==> config.mk <==
export PLATFORM = ihp-sg13g2
export DESIGN_NAME = fetcher
export DESIGN_NICKNAME = d
export VERILOG_FILES = /design/src/rtl/fetcher_pkg.sv /design/src/rtl/fetcher_queue.sv /design/src/rtl/fetcher.sv
export SDC_FILE = /design/constraint.sdc
export NUM_CORES = 1
export LEC_CHECK = 0
export BUFFER_PORTS_ARGS = -buffer_cell sg13g2_buf_1
export CAP_MARGIN = 10
export CORE_ASPECT_RATIO = 1.75
export CORE_UTILIZATION = 54
export DETAILED_ROUTE_END_ITERATION = 12
export HOLD_SLACK_MARGIN = 0.03
export PLACE_DENSITY = 0.78
export SLEW_MARGIN = 30
export SYNTH_ARGS = -nofsm -noshare
export SYNTH_HDL_FRONTEND = slang
export SYNTH_SLANG_ARGS = --single-unit
export TNS_END_PERCENT = 10
==> constraint.sdc <==
create_clock -name clk -period 1.65 [get_ports clk]
set_input_delay 0.0825 -clock clk [delete_from_list [all_inputs] [get_ports clk]]
set_output_delay 0.0825 -clock clk [all_outputs]
set_load 0.01 [all_outputs]
==> src/rtl/fetcher_pkg.sv <==
// Shared definitions for the instruction-fetch stage.
//   fetch_state_t : fetch FSM encoding (IDLE / WAIT / DROP)
//   iq_entry_t    : instruction-queue entry, bit 64 = predicted taken,
//                   63:32 = fetch PC, 31:0 = instruction word
package fetcher_pkg;

  localparam int XLEN = 32;

  typedef enum logic [1:0] {
    FETCH_IDLE = 2'd0,
    FETCH_WAIT = 2'd1,
    FETCH_DROP = 2'd2
  } fetch_state_t;

  typedef struct packed {
    logic            pred;
    logic [XLEN-1:0] pc;
    logic [XLEN-1:0] instr;
  } iq_entry_t;

endpackage

==> src/rtl/fetcher_queue.sv <==
// Circular instruction queue between the fetcher and the decoder.
//   clk, rst       : clock, synchronous active-high reset
//   en             : global enable, low freezes pointers and contents
//   push/push_entry: write one entry at tail
//   pop            : advance head (ignored when empty)
//   clear          : empty the queue, overrides push and pop
//   head_entry     : entry at head
//   full, empty    : occupancy flags
module fetcher_queue
  import fetcher_pkg::*;
#(
  parameter int IQ_DEPTH = 16,
  parameter int IQ_IDX_W = 4
) (
  input  logic      clk,
  input  logic      rst,
  input  logic      en,
  input  logic      push,
  input  iq_entry_t push_entry,
  input  logic      pop,
  input  logic      clear,
  output iq_entry_t head_entry,
  output logic      full,
  output logic      empty
);

  localparam logic [IQ_IDX_W:0] FULL_COUNT = (IQ_IDX_W + 1)'(IQ_DEPTH);

  iq_entry_t           mem [IQ_DEPTH];
  logic [IQ_IDX_W-1:0] head;
  logic [IQ_IDX_W-1:0] tail;
  logic [IQ_IDX_W:0]   count;
  logic                do_push;
  logic                do_pop;

  assign full    = (count == FULL_COUNT);
  assign empty   = (count == '0);
  assign do_push = push & ~full & ~clear;
  assign do_pop  = pop & ~empty & ~clear;

  always_ff @(posedge clk) begin
    if (rst) begin
      head  <= '0;
      tail  <= '0;
      count <= '0;
    end else if (en) begin
      if (clear) begin
        head  <= '0;
        tail  <= '0;
        count <= '0;
      end else begin
        if (do_push) tail <= tail + 1'b1;
        if (do_pop)  head <= head + 1'b1;
        if (do_push && !do_pop)      count <= count + 1'b1;
        else if (do_pop && !do_push) count <= count - 1'b1;
      end
    end
  end

  // Storage carries no reset; validity is tracked by the pointers alone.
  always_ff @(posedge clk) begin
    if (!rst && en && do_push) mem[tail] <= push_entry;
  end

  assign head_entry = mem[head];

endmodule

==> src/rtl/fetcher.sv <==
// Instruction-fetch stage: holds the fetch PC, issues one ICache request
// at a time, queries the branch predictor on each returned word and queues
// {instr, pc, predicted_taken} for the decoder.
//   ic_req_*   : request pulse and address to the ICache
//   ic_resp_*  : returned instruction word (one-cycle pulse)
//   pred_*     : combinational branch-predictor handshake
//   iq_out_*   : head of the instruction queue, popped on valid & ready
//   rob_flush* : redirect; clears the queue and drops any in-flight word
//
// state      | meaning
// FETCH_IDLE | no request outstanding, issue when the queue has room
// FETCH_WAIT | request outstanding, response will be queued
// FETCH_DROP | request outstanding but flushed, response will be discarded
module fetcher
  import fetcher_pkg::*;
#(
  parameter int          IQ_DEPTH = 16,
  parameter int          IQ_IDX_W = 4,
  parameter logic [31:0] RESET_PC = 32'h0
) (
  input  logic        clk,
  input  logic        rst,
  input  logic        rdy,
  output logic        ic_req_valid,
  output logic [31:0] ic_req_pc,
  input  logic        ic_resp_valid,
  input  logic [31:0] ic_resp_instr,
  output logic        pred_instr_valid,
  output logic [31:0] pred_instr,
  output logic [31:0] pred_cur_pc,
  input  logic        pred_if_jump,
  input  logic [31:0] pred_predict_pc,
  output logic        iq_out_valid,
  output logic [31:0] iq_out_instr,
  output logic [31:0] iq_out_pc,
  output logic        iq_out_pred_jump,
  input  logic        iq_out_ready,
  input  logic        rob_flush,
  input  logic [31:0] rob_flush_pc
);

  fetch_state_t state_q, state_d;
  logic [31:0]  pc_q, pc_d;
  logic         issue;
  logic         push;
  logic         iq_full;
  logic         iq_empty;
  iq_entry_t    push_entry;
  iq_entry_t    head_entry;

  always_comb begin
    state_d = state_q;
    pc_d    = pc_q;
    issue   = 1'b0;
    push    = 1'b0;
    case (state_q)
      FETCH_IDLE: begin
        if (!rob_flush && !iq_full) begin
          issue   = 1'b1;
          state_d = FETCH_WAIT;
        end
      end
      FETCH_WAIT: begin
        if (rob_flush) begin
          // A response landing in the flush cycle is consumed here, so
          // there is nothing left to drop.
          state_d = ic_resp_valid ? FETCH_IDLE : FETCH_DROP;
        end else if (ic_resp_valid) begin
          push    = 1'b1;
          pc_d    = pred_predict_pc;
          state_d = FETCH_IDLE;
        end
      end
      FETCH_DROP: begin
        // Leaving DROP only on the stale response keeps at most one
        // request outstanding, flush or not.
        if (ic_resp_valid) state_d = FETCH_IDLE;
      end
      default: state_d = FETCH_IDLE;
    endcase
    if (rob_flush) pc_d = rob_flush_pc;
  end

  always_ff @(posedge clk) begin
    if (rst) begin
      state_q      <= FETCH_IDLE;
      pc_q         <= RESET_PC;
      ic_req_valid <= 1'b0;
      ic_req_pc    <= RESET_PC;
    end else if (rdy) begin
      state_q      <= state_d;
      pc_q         <= pc_d;
      ic_req_valid <= issue;
      if (issue) ic_req_pc <= pc_q;
    end
  end

  assign push_entry.pred  = pred_if_jump;
  assign push_entry.pc    = pc_q;
  assign push_entry.instr = ic_resp_instr;

  fetcher_queue #(
    .IQ_DEPTH (IQ_DEPTH),
    .IQ_IDX_W (IQ_IDX_W)
  ) u_queue (
    .clk        (clk),
    .rst        (rst),
    .en         (rdy),
    .push       (push),
    .push_entry (push_entry),
    .pop        (iq_out_ready),
    .clear      (rob_flush),
    .head_entry (head_entry),
    .full       (iq_full),
    .empty      (iq_empty)
  );

  assign pred_instr_valid = (state_q == FETCH_WAIT) && ic_resp_valid;
  assign pred_instr       = ic_resp_instr;
  assign pred_cur_pc      = pc_q;

  assign iq_out_valid     = ~iq_empty;
  assign iq_out_instr     = head_entry.instr;
  assign iq_out_pc        = head_entry.pc;
  assign iq_out_pred_jump = head_entry.pred;

endmodule

==> out/metrics.yaml, run 1 <==
arrival_ns: 1.58
worstSetupStartpointType: "flip-flop"
synth_comb_area_leader: "multiplexers"
synth_ff_type: "dfrbpq_1"
drt-initial-drc-count: 1475
synthCells: 3300
timing.rr.start: "state_q[1]$_SDFFE_PP0P_"
fin_crit_sh_pct: 101
hold_viol_final: 0
synthesis.area_sq_um: 94200
setup_violations: 6
drv_fanout: 1
end_kind: "output pin"
syn_avg_cell_area_sq_um: 28.5
r2r_end: "u_queue.mem[0][29]$_DFFE_PP_"
timing.setup.critical_path_class: "flip-flop to output pin"
fill_cells: 6705
tns_ns: -0.0435
routedWlPerCell_microns: 35.8
synth_area_leader_cell: "dfrbpq_1"
cts-root-buf: "buf_16"
hp-class: "primary input to flip-flop"
max_cap_viol_count: 0
grt_first_pass_wirelength_microns: 269000
dieArea_sq_um: 206000
final_max_slew_viol_count: 0
final_util_pct: 69.0
wl_metal4_microns: 4270
htree_levels: 5
rsz0062_at_grt: "true"
p_leak_nw: 4410
drive_gt1_share_pct: 11.7
synth-xor-area-share_pct: 0.108
muxShareOfSynthArea_pct: 33.3
ir_worst_vdd_mv: 8.10
status: "complete, but fails checks"
crit_end: "iq_out_pc[22]"
die-width_microns: 351
clk_latency_ns: 0.43
fin_nets: 5231
cts-buffers-inserted: 190
port_buffers: 266
crit_fanout: 8
clk_pin_slew_ns: 0.02
hold_start: "rob_flush"
synth_commonest_cells: "1124 x dfrbpq_1, 1045 x mux2_1, 325 x mux4_1"
fp.dieH_microns: 588
grt_overflow_total: 0
synth-simple-area-share_pct: 2.25
tightestPinTransition_ns: 0.371
drc: 0
track_usage_pct: 11.3
metal2Wirelength_microns: 104000
finalWorstSetupSlack_ns: -0.0132
drt_first_pass_iters: 5
synth_cell_types: 38
drt-total-wl_microns: 184000
maxClockFrequency_ghz: 0.601
area.growth.synth_to_final_pct: 26.5
cts_tree: "built"
post-dp-hpwl_microns: 132000
cts_sinks: 1124
io_pins: 267
rows: 145
ant_nets: 0
grt_pass1_vias: 33200
slew_headroom_pct: 85.2
grt_max_degree: 17
clock_path_buffers: 4
yosys_warnings: 1
violations: "max-fanout violations, negative setup slack"
synth.area.top_cells: "dfrbpq_1 58%, mux2_1 20%, mux4_1 13%, buf_1 2.1%, buf_8 1.3%"
power.density_nw_per_um2: 555
start_util_pct: 54.5
synth_compound_area_share_pct: 1.21
fin_crit_ns: 1.66
synth.most_common_cell: "dfrbpq_1"
tapCellCount: 0
vias: 31000
crit_required_ns: 1.57
antenna_found_initial: 0
gp_congestion: 0.517
skew_ns: 0.0313
antenna_cells: 0
core-area_sq_um: 173000
seq_area_frac_synth_pct: 58.5
r2r_cells: 7
r2r_slack_ns: 0.04
wl_metal3_microns: 75300
synth_top_area_share_pct: 58.5
via_per_inst: 6.04
ys_ff_latch: 1124
## cells in the final DEF (no fill, tap or decap), types with 6 or more instances in the layout
cell	n
nand3_1	8
mux4_1	325
nor2b_1	37
tiehi	1124
mux2_1	1045
buf_16	243
a21oi_1	104
o21ai_1	11
nor3_1	6
buf_4	85
buf_2	129
dlygate4sd3_1	103
dfrbpq_1	1122
buf_8	119
nor2_1	85
buf_1	452
nor2_2	7
inv_1	7
nand2_1	76
## sequential cells by signal (all words and copies together) (netlist names), named ones only
signal	cells
u_queue.mem	1040
ic_req_pc	32
pred_cur_pc	32
u_queue.count	5
ic_req_valid	1
u_queue.tail	4
state_q	2
u_queue.head	4
## stage by stage
stage | setup WS (ns) | power, mW | instance area, sq um | hold slack (ns) | std cells
6_report | -0.0132 | 66.1 | 119000 | 0.198 | 5140
5_1_grt | -0.200 | 67.4 | 119000 | 0.161 | 5140
4_1_cts | -0.138 | 66.1 | 118000 | 0.145 | 5127
3_5_place_dp | -0.0900 | 39.7 | 106000 | 0.290 | 4812
3_3_place_gp | -0.169 | 39.6 | 106000 | 0.286 | 4812
2_1_floorplan | 0.0880 | 39.0 | 102000 | 0.232 | 4423
## worst max-delay path, cell delays in order, from the launching register on
cell	delay [ns]
dfrbpq_2	0.23
buf_16	0.10
buf_8	0.12
buf_16	0.10
mux4_1	0.23
mux4_1	0.27
buf_2	0.12
## cell families (layout without fill, tap and decap cells)
logic type	count (synthesis)	count (layout)
AND/OR/NAND/NOR	252	252
buffers and inverters	423	1140
flip-flops	1124	1124
multiplexers	1370	1370
AO/OA/AOI/OAI	123	123
XOR/XNOR	7	7
other	1	1124
## report_power, final
group	internal (mW)	total, mW	switching, mW
registers	37.3	37.4	0.133
clock network	17.9	26.4	8.51
logic	1.07	2.33	1.26
## worst min path at each step
stage,depth (start not counted),endpoint
2_1_floorplan,1,pred_instr[0]
3_3_place_gp,2,ic_req_pc[13]$_SDFFE_PP0P_
3_5_place_dp,2,ic_req_pc[29]$_SDFFE_PP0P_
4_1_cts,3,u_queue.mem[3][30]$_DFFE_PP_
5_1_grt,3,u_queue.mem[3][30]$_DFFE_PP_
6_report,5,u_queue.tail[1]$_SDFFE_PP0P_
## final cells by class
class	instances	area [sq um]	share of cell area, %
flip-flops and latches	1124	55100	46.2
multi-input cells	1752	34700	29.1
repair buffers	928	12000	10.1
clock buffers	203	9210	7.72
tie cells	1124	8160	6.84
inverters	8	45.4	0.0381
clock inverters	1	10.9	0.00913
## metal layers
layer | up-vias | track usage, % | share of wire (%)
Metal5 | - | 0 | 0.0049
Metal4 | 2 | 0.270 | 2.3
Metal3 | 538 | 16.8 | 41
Metal2 | 14600 | 29.3 | 57
Metal1 | 15900 | - | -
## repair_timing
item / in CTS / in global routing
pin swaps: 2 / 4
hold buffers: 103 / 0
gates cloned: 0 / 0
setup buffers: 8 / 14
setup endpoints to repair: 83 / 339
gates resized for setup: 214 / 102
hold endpoints to repair: 324 / 0
Power figures use the tool's default switching activity.
==> inputs of run 2 (changes only) <==
--- a/config.mk
+++ b/config.mk
@@ -5,10 +5,11 @@
 export SDC_FILE = /design/constraint.sdc
 export NUM_CORES = 1
 export LEC_CHECK = 0
+export ABC_AREA = 1
 export BUFFER_PORTS_ARGS = -buffer_cell sg13g2_buf_1
-export CAP_MARGIN = 10
+export CAP_MARGIN = 5
 export CORE_ASPECT_RATIO = 1.75
-export CORE_UTILIZATION = 54
+export CORE_UTILIZATION = 55
 export DETAILED_ROUTE_END_ITERATION = 12
 export HOLD_SLACK_MARGIN = 0.03
 export PLACE_DENSITY = 0.78
==> run 2 against run 1 <==
Via count increased by 63%. Utilization grew 1.8 points. The run still ends with max-fanout violations, negative setup slack unresolved. Critical endpoint is now iq_out_pc[9]. Register-to-register slack about the same. Sequential share of layout area fell by 3.5 points. Combinational power up 40%. Routed wire length grew 24%. Largest cell class unchanged.
==> out/metrics.yaml, run 2 <==
synthCells: 6300
most-common-layout-cells: "1402 x o21ai_1, 1261 x nand2_1, 1124 x tiehi, 1119 x dfrbpq_1, 633 x buf_1"
fin_crit_sh_pct: 106
place_area_sq_um: 113000
end_kind: "output pin"
min_delay_path_depth: 4
track_usage_pct: 13.2
area.growth.synth_to_final_pct: 27.5
fin_nets: 8491
vias: 50600
drt-total-wl_microns: 228000
drt_first_pass_iters: 5
timing.setup.critical_path_class: "flip-flop to output pin"
synth.area.top_cells: "dfrbpq_1 54%, o21ai_1 13%, nand2_1 9.3%, nand3_1 5.5%, a21oi_1 3.6%"
ant_nets: 0
cts-buffers-inserted: 190
worstSetupStartpointType: "flip-flop"
crit_fanout: 8
violations: "max-fanout violations, negative setup slack"
synth_ff_type: "dfrbpq_1"
hold_viol_final: 0
antenna_cells: 0
synth_cell_types: 30
final_common_cell: "o21ai_1"
fill_cells: 7790
multi_input_area_sq_um: 35500
arrival_ns: 1.66
port_buffers: 266
grt_pass1_vias: 47900
tapCellCount: 0
slew_headroom_pct: 87.3
largest_register: "u_queue.mem"
rows: 149
maxClockFrequency_ghz: 0.572
dieArea_sq_um: 216000
clk_latency_ns: 0.43
crit_required_ns: 1.57
power.density_nw_per_um2: 523
grt_overflow_total: 0
cts-root-buf: "buf_16"
hp-class: "primary input to flip-flop"
ir_worst_vdd_mv: 27.5
synth.most_common_cell: "o21ai_1"
seq_area_frac_synth_pct: 54.5
rsz0062_at_grt: "true"
grt_first_pass_wirelength_microns: 342000
status: "complete, but fails checks"
seq_area_sq_um: 55100
htree_levels: 5
yosys_warnings: 1
cts_tree: "built"
fin_crit_ns: 1.75
drt-initial-drc-count: 4098
drive_gt1_share_pct: 12.0
p_leak_nw: 4370
largest_reg_flops: 1040
gp_congestion: 0.536
skew_ns: 0.0154
syn_avg_cell_area_sq_um: 16.0
drv_fanout: 1
clock_path_buffers: 4
tightestPinTransition_ns: 0.318
final_max_slew_viol_count: 0
post-dp-hpwl_microns: 163000
routedWlPerCell_microns: 27.1
grt_max_degree: 17
io_pins: 267
synthesis.area_sq_um: 101000
synth_area_leader_cell: "dfrbpq_1"
design_area_sq_um: 129000
final_util_pct: 70.8
max_cap_viol_count: 0
fp.dieH_microns: 602
via_per_inst: 6.03
ys_ff_latch: 1124
synth_commonest_cells: "1402 x o21ai_1, 1301 x nand2_1, 1124 x dfrbpq_1"
clk_pin_slew_ns: 0.02
drc: 0
die-width_microns: 359
hold_ws_ns: 0.131
finalWorstSetupSlack_ns: -0.0969
synth_top_area_share_pct: 54.5
core-area_sq_um: 182000
setup_violations: 50
cts_sinks: 1124
start_util_pct: 55.5
r2r_cells: 12
antenna_found_initial: 1
==> run 2: kinds of logic after synthesis <==
| group | share of synthesized area [%] |
|---|---|
| other cells | 0.00718 |
| xor+xnor | 0.0287 |
| compound gates | 16.4 |
| flops | 54.5 |
| simple gates | 18.3 |
| buf+inv | 10.8 |
==> run 2: final timing paths <==
path | startpoint | endpoint | slack, ns
worst max-delay path | flip-flop | iq_out_pc[9] | -0.1
worst min-delay path | ic_resp_instr[19] | u_queue.mem[0][19]$_DFFE_PP_ | 0.13
worst max register to register | state_q[0]$_SDFFE_PP0P_ | u_queue.mem[8][28]$_DFFE_PP_ | 0.03
worst min register to register | u_queue.mem[8][20]$_DFFE_PP_ | u_queue.mem[8][20]$_DFFE_PP_ | 0.28
==> run 2: cell type report <==
cell class / count / area share [%]
sequential: 1124 / 42.7
clock buffer: 203 / 7.14
multi-input combinational: 4119 / 27.6
tie: 1124 / 6.33
timing repair buffer: 1413 / 14.5
inverter: 416 / 1.79
clock inverter: 1 / 0.00844
==> run 2: what timing repair did <==
action / 4_1_cts / 5_1_grt
resized for setup: 544 / 248
hold buffers: 102 / 0
pin swaps: 137 / 143
endpoints found under the setup margin: 401 / 707
endpoints found under the hold margin: 220 / 0
setup buffers: 16 / 25
==> run 2: layer usage <==
| metal | vias to the layer above | global-route usage [%] | part of all wire, % | wire length, microns |
|---|---|---|---|---|
| Metal5 | - | 0 | 0.018 | 40 |
| Metal4 | 14 | 1.06 | 8.2 | 18600 |
| Metal3 | 2468 | 18.4 | 38 | 87500 |
| Metal2 | 23400 | 34.8 | 53 | 122000 |
| Metal1 | 24800 | - | - | - |
==> run 2: critical path: stages (launching register included) <==
cell and delay [ns]:
dfrbpq_2 0.20, buf_16 0.09, inv_8 0.03, buf_16 0.08
buf_16 0.08, buf_16 0.08, o21ai_1 0.09, nand3_1 0.13
and2_1 0.11, a22oi_1 0.19, buf_2 0.15
==> run 2: stage by stage <==
stage          instances  setup slack, ns  power, mW  TNS, ns
2_1_floorplan       7423            0.290       39.6        0
3_3_place_gp        8050           -0.105       40.6    -6.42
3_5_place_dp        8054           -0.262       40.6   -17.18
4_1_cts             8376           -0.191       67.2    -8.45
5_1_grt             8400           -0.284       68.8   -18.54
6_report            8400          -0.0969       67.4    -1.80
==> run 2: power breakdown <==
part | total, mW | switching [mW] | internal (mW)
logic | 3.27 | 2.03 | 1.24
clock network | 26.5 | 8.61 | 17.9
registers | 37.6 | 0.180 | 37.5
==> inputs of run 3 (changes only) <==
--- a/config.mk
+++ b/config.mk
@@ -17,4 +17,4 @@
 export SYNTH_ARGS = -nofsm -noshare
 export SYNTH_HDL_FRONTEND = slang
 export SYNTH_SLANG_ARGS = --single-unit
-export TNS_END_PERCENT = 10
+export TNS_END_PERCENT = 50
==> run 3 against run 2 <==
The flow still finishes with violations (max-fanout violations, negative setup slack). Final cell count grew 0.15%. Design area rose by 0.66%. Utilization grew 0.47 points. Routed wire length up 0.82%. Register-to-register slack about the same. Clock skew up 0.0042 ns. Total power is 0.21% higher. Die area stayed put. Critical endpoint is now iq_out_pc[18]. Sequential cell count stayed put.
==> out/metrics.yaml, run 3 (synthesis gave the netlist of run 2 again) <==
timing.rr.start: "state_q[0]$_SDFFE_PP0P_"
area.growth.synth_to_final_pct: 28.4
hold_ws_ns: 0.135
grt_pass1_vias: 48000
wl_metal4_microns: 19000
fin_crit_ns: 1.83
via_per_inst: 6.03
gp_congestion: 0.536
dieArea_sq_um: 216000
start_util_pct: 55.5
power_frac_comb_pct: 5.0
drive_gt1_share_pct: 12.2
clock_path_buffers: 4
vias: 50700
fin_crit_sh_pct: 111
intPower_mw: 56.7
hold_viol_final: 0
power.density_nw_per_um2: 520
drt-initial-drc-count: 3816
routedWlPerCell_microns: 27.3
drc: 0
antenna_found_initial: 1
io_pins: 267
drt_first_pass_iters: 5
fin_nets: 8504
largest_reg_flops: 1040
rsz0062_at_grt: "true"
rows: 149
port_buffers: 266
dpl.cell_count: 8054
p_leak_nw: 4360
timing.setup.critical_path_class: "flip-flop to output pin"
status: "complete, but fails checks"
ant_nets: 0
slowest_stage: "dfrbpq_2"
tapCellCount: 0
r2r_slack_ns: 0.04
power_switching_mw: 10.9
grt_max_degree: 17
final_max_slew_viol_count: 0
most-common-layout-cells: "1402 x o21ai_1, 1264 x nand2_1, 1124 x tiehi, 1117 x dfrbpq_1, 639 x buf_1"
tightestPinTransition_ns: 0.293
cts_tree: "built"
track_usage_pct: 13.3
arrival_ns: 1.75
cts_sinks: 1124
skew_ns: 0.0195
clkPwrFrac_pct: 39.3
drt-total-wl_microns: 230000
fill_cells: 7664
violations: "max-fanout violations, negative setup slack"
metal2Wirelength_microns: 123000
final_common_cell: "o21ai_1"
hold_start: "ic_resp_instr[19]"
setup_violations: 48
switching_share_pct: 16.1
largest_register: "u_queue.mem"
seqPwrFrac_pct: 55.7
core-area_sq_um: 182000
ir_worst_vdd_mv: 22.6
grt_first_pass_wirelength_microns: 344000
layout.cells.non_filler: 8413
clk_pin_slew_ns: 0.02
htree_levels: 5
hp-class: "primary input to flip-flop"
crit_chain: "buf_16, inv_8, buf_16, buf_8, buf_16, o21ai_1, nand3_1, and2_1, a22oi_1, buf_2"
crit_required_ns: 1.57
critPathMaxStageDelay_ns: 0.20
drv_fanout: 1
crit_fanout: 8
fp.dieH_microns: 602
crit_path_frequent_cell: "buf_16"
end_kind: "output pin"
clk_latency_ns: 0.43
worstSetupStartpointType: "flip-flop"
wl_metal3_microns: 88000
post-dp-hpwl_microns: 163000
slew_headroom_pct: 88.3
cts-root-buf: "buf_16"
tns_ns: -1.84
finalWorstSetupSlack_ns: -0.182
cts-buffers-inserted: 190
grt_overflow_total: 0
max_cap_viol_count: 0
die-width_microns: 359
maxClockFrequency_ghz: 0.546
antenna_cells: 0
run 3: changes by cell type in the layout (fill, tap and decap cells not counted), sizes merged:
cell  before   now
buf     1514  1527
run 3: worst max-delay path, delay by kind of cell (launching register included):
family                 cells  cell delay [ns]
AO/OA/AOI/OAI              2             0.30
buffers and inverters      6             0.50
flip-flops                 1             0.20
AND/OR/NAND/NOR            2             0.30
run 3: layout make-up:
cell class / count / area, sq um / share of cell area (%)
Clock inverter: 1 / 10.9 / 0.00839
Multi-Input combinational cell: 4119 / 35600 / 27.4
Tie cell: 1124 / 8160 / 6.28
Timing Repair Buffer: 1426 / 19400 / 15.0
Sequential cell: 1124 / 55100 / 42.4
Inverter: 416 / 2310 / 1.78
Clock buffer: 203 / 9210 / 7.09
run 3: power by group through the flow:
| stage | clock [mW] | sequential (mW) | combinational, mW |
|---|---|---|---|
| final | 26.5 | 37.6 | 3.40 |
| after global routing | 27.6 | 37.7 | 3.75 |
| after CTS | 26.5 | 37.6 | 3.09 |
| after detailed placement | 0 | 37.9 | 2.71 |
| after global placement | 0 | 37.9 | 2.65 |
| after floorplan | 0 | 37.9 | 1.75 |
run 3: per-stage QoR:
stage	setup slack [ns]	utilization [%]	power, mW	instance area, sq um
after CTS	-0.191	69.7	67.2	127000
after global routing	-0.347	71.2	69.0	130000
after floorplan	0.290	-	39.6	109000
after detailed placement	-0.262	61.9	40.6	113000
after global placement	-0.105	61.8	40.6	113000
final	-0.182	71.2	67.6	130000
run 3: timing repair:
action	in CTS	in global routing
resized for setup	573	285
hold buffers	102	0
pin swaps	152	172
hold endpoints to repair	220	0
setup buffers	20	37
setup endpoints to repair	401	562
run 3: final timing paths:
path	end	cells after the start
max	iq_out_pc[18]	10
min reg2reg	u_queue.mem[13][20]$_DFFE_PP_	2
max reg2reg	u_queue.mem[11][46]$_DFFE_PP_	12
min	u_queue.mem[0][19]$_DFFE_PP_	4
run 3: per-layer routing:
layer   vias up  global-route usage (%)  part of all wire, %
Metal1    24800                       -                    -
Metal2    23500                    34.9                   53
Metal5        -                       0                0.073
Metal4       22                    1.20                  8.3
Metal3     2396                    18.5                   38
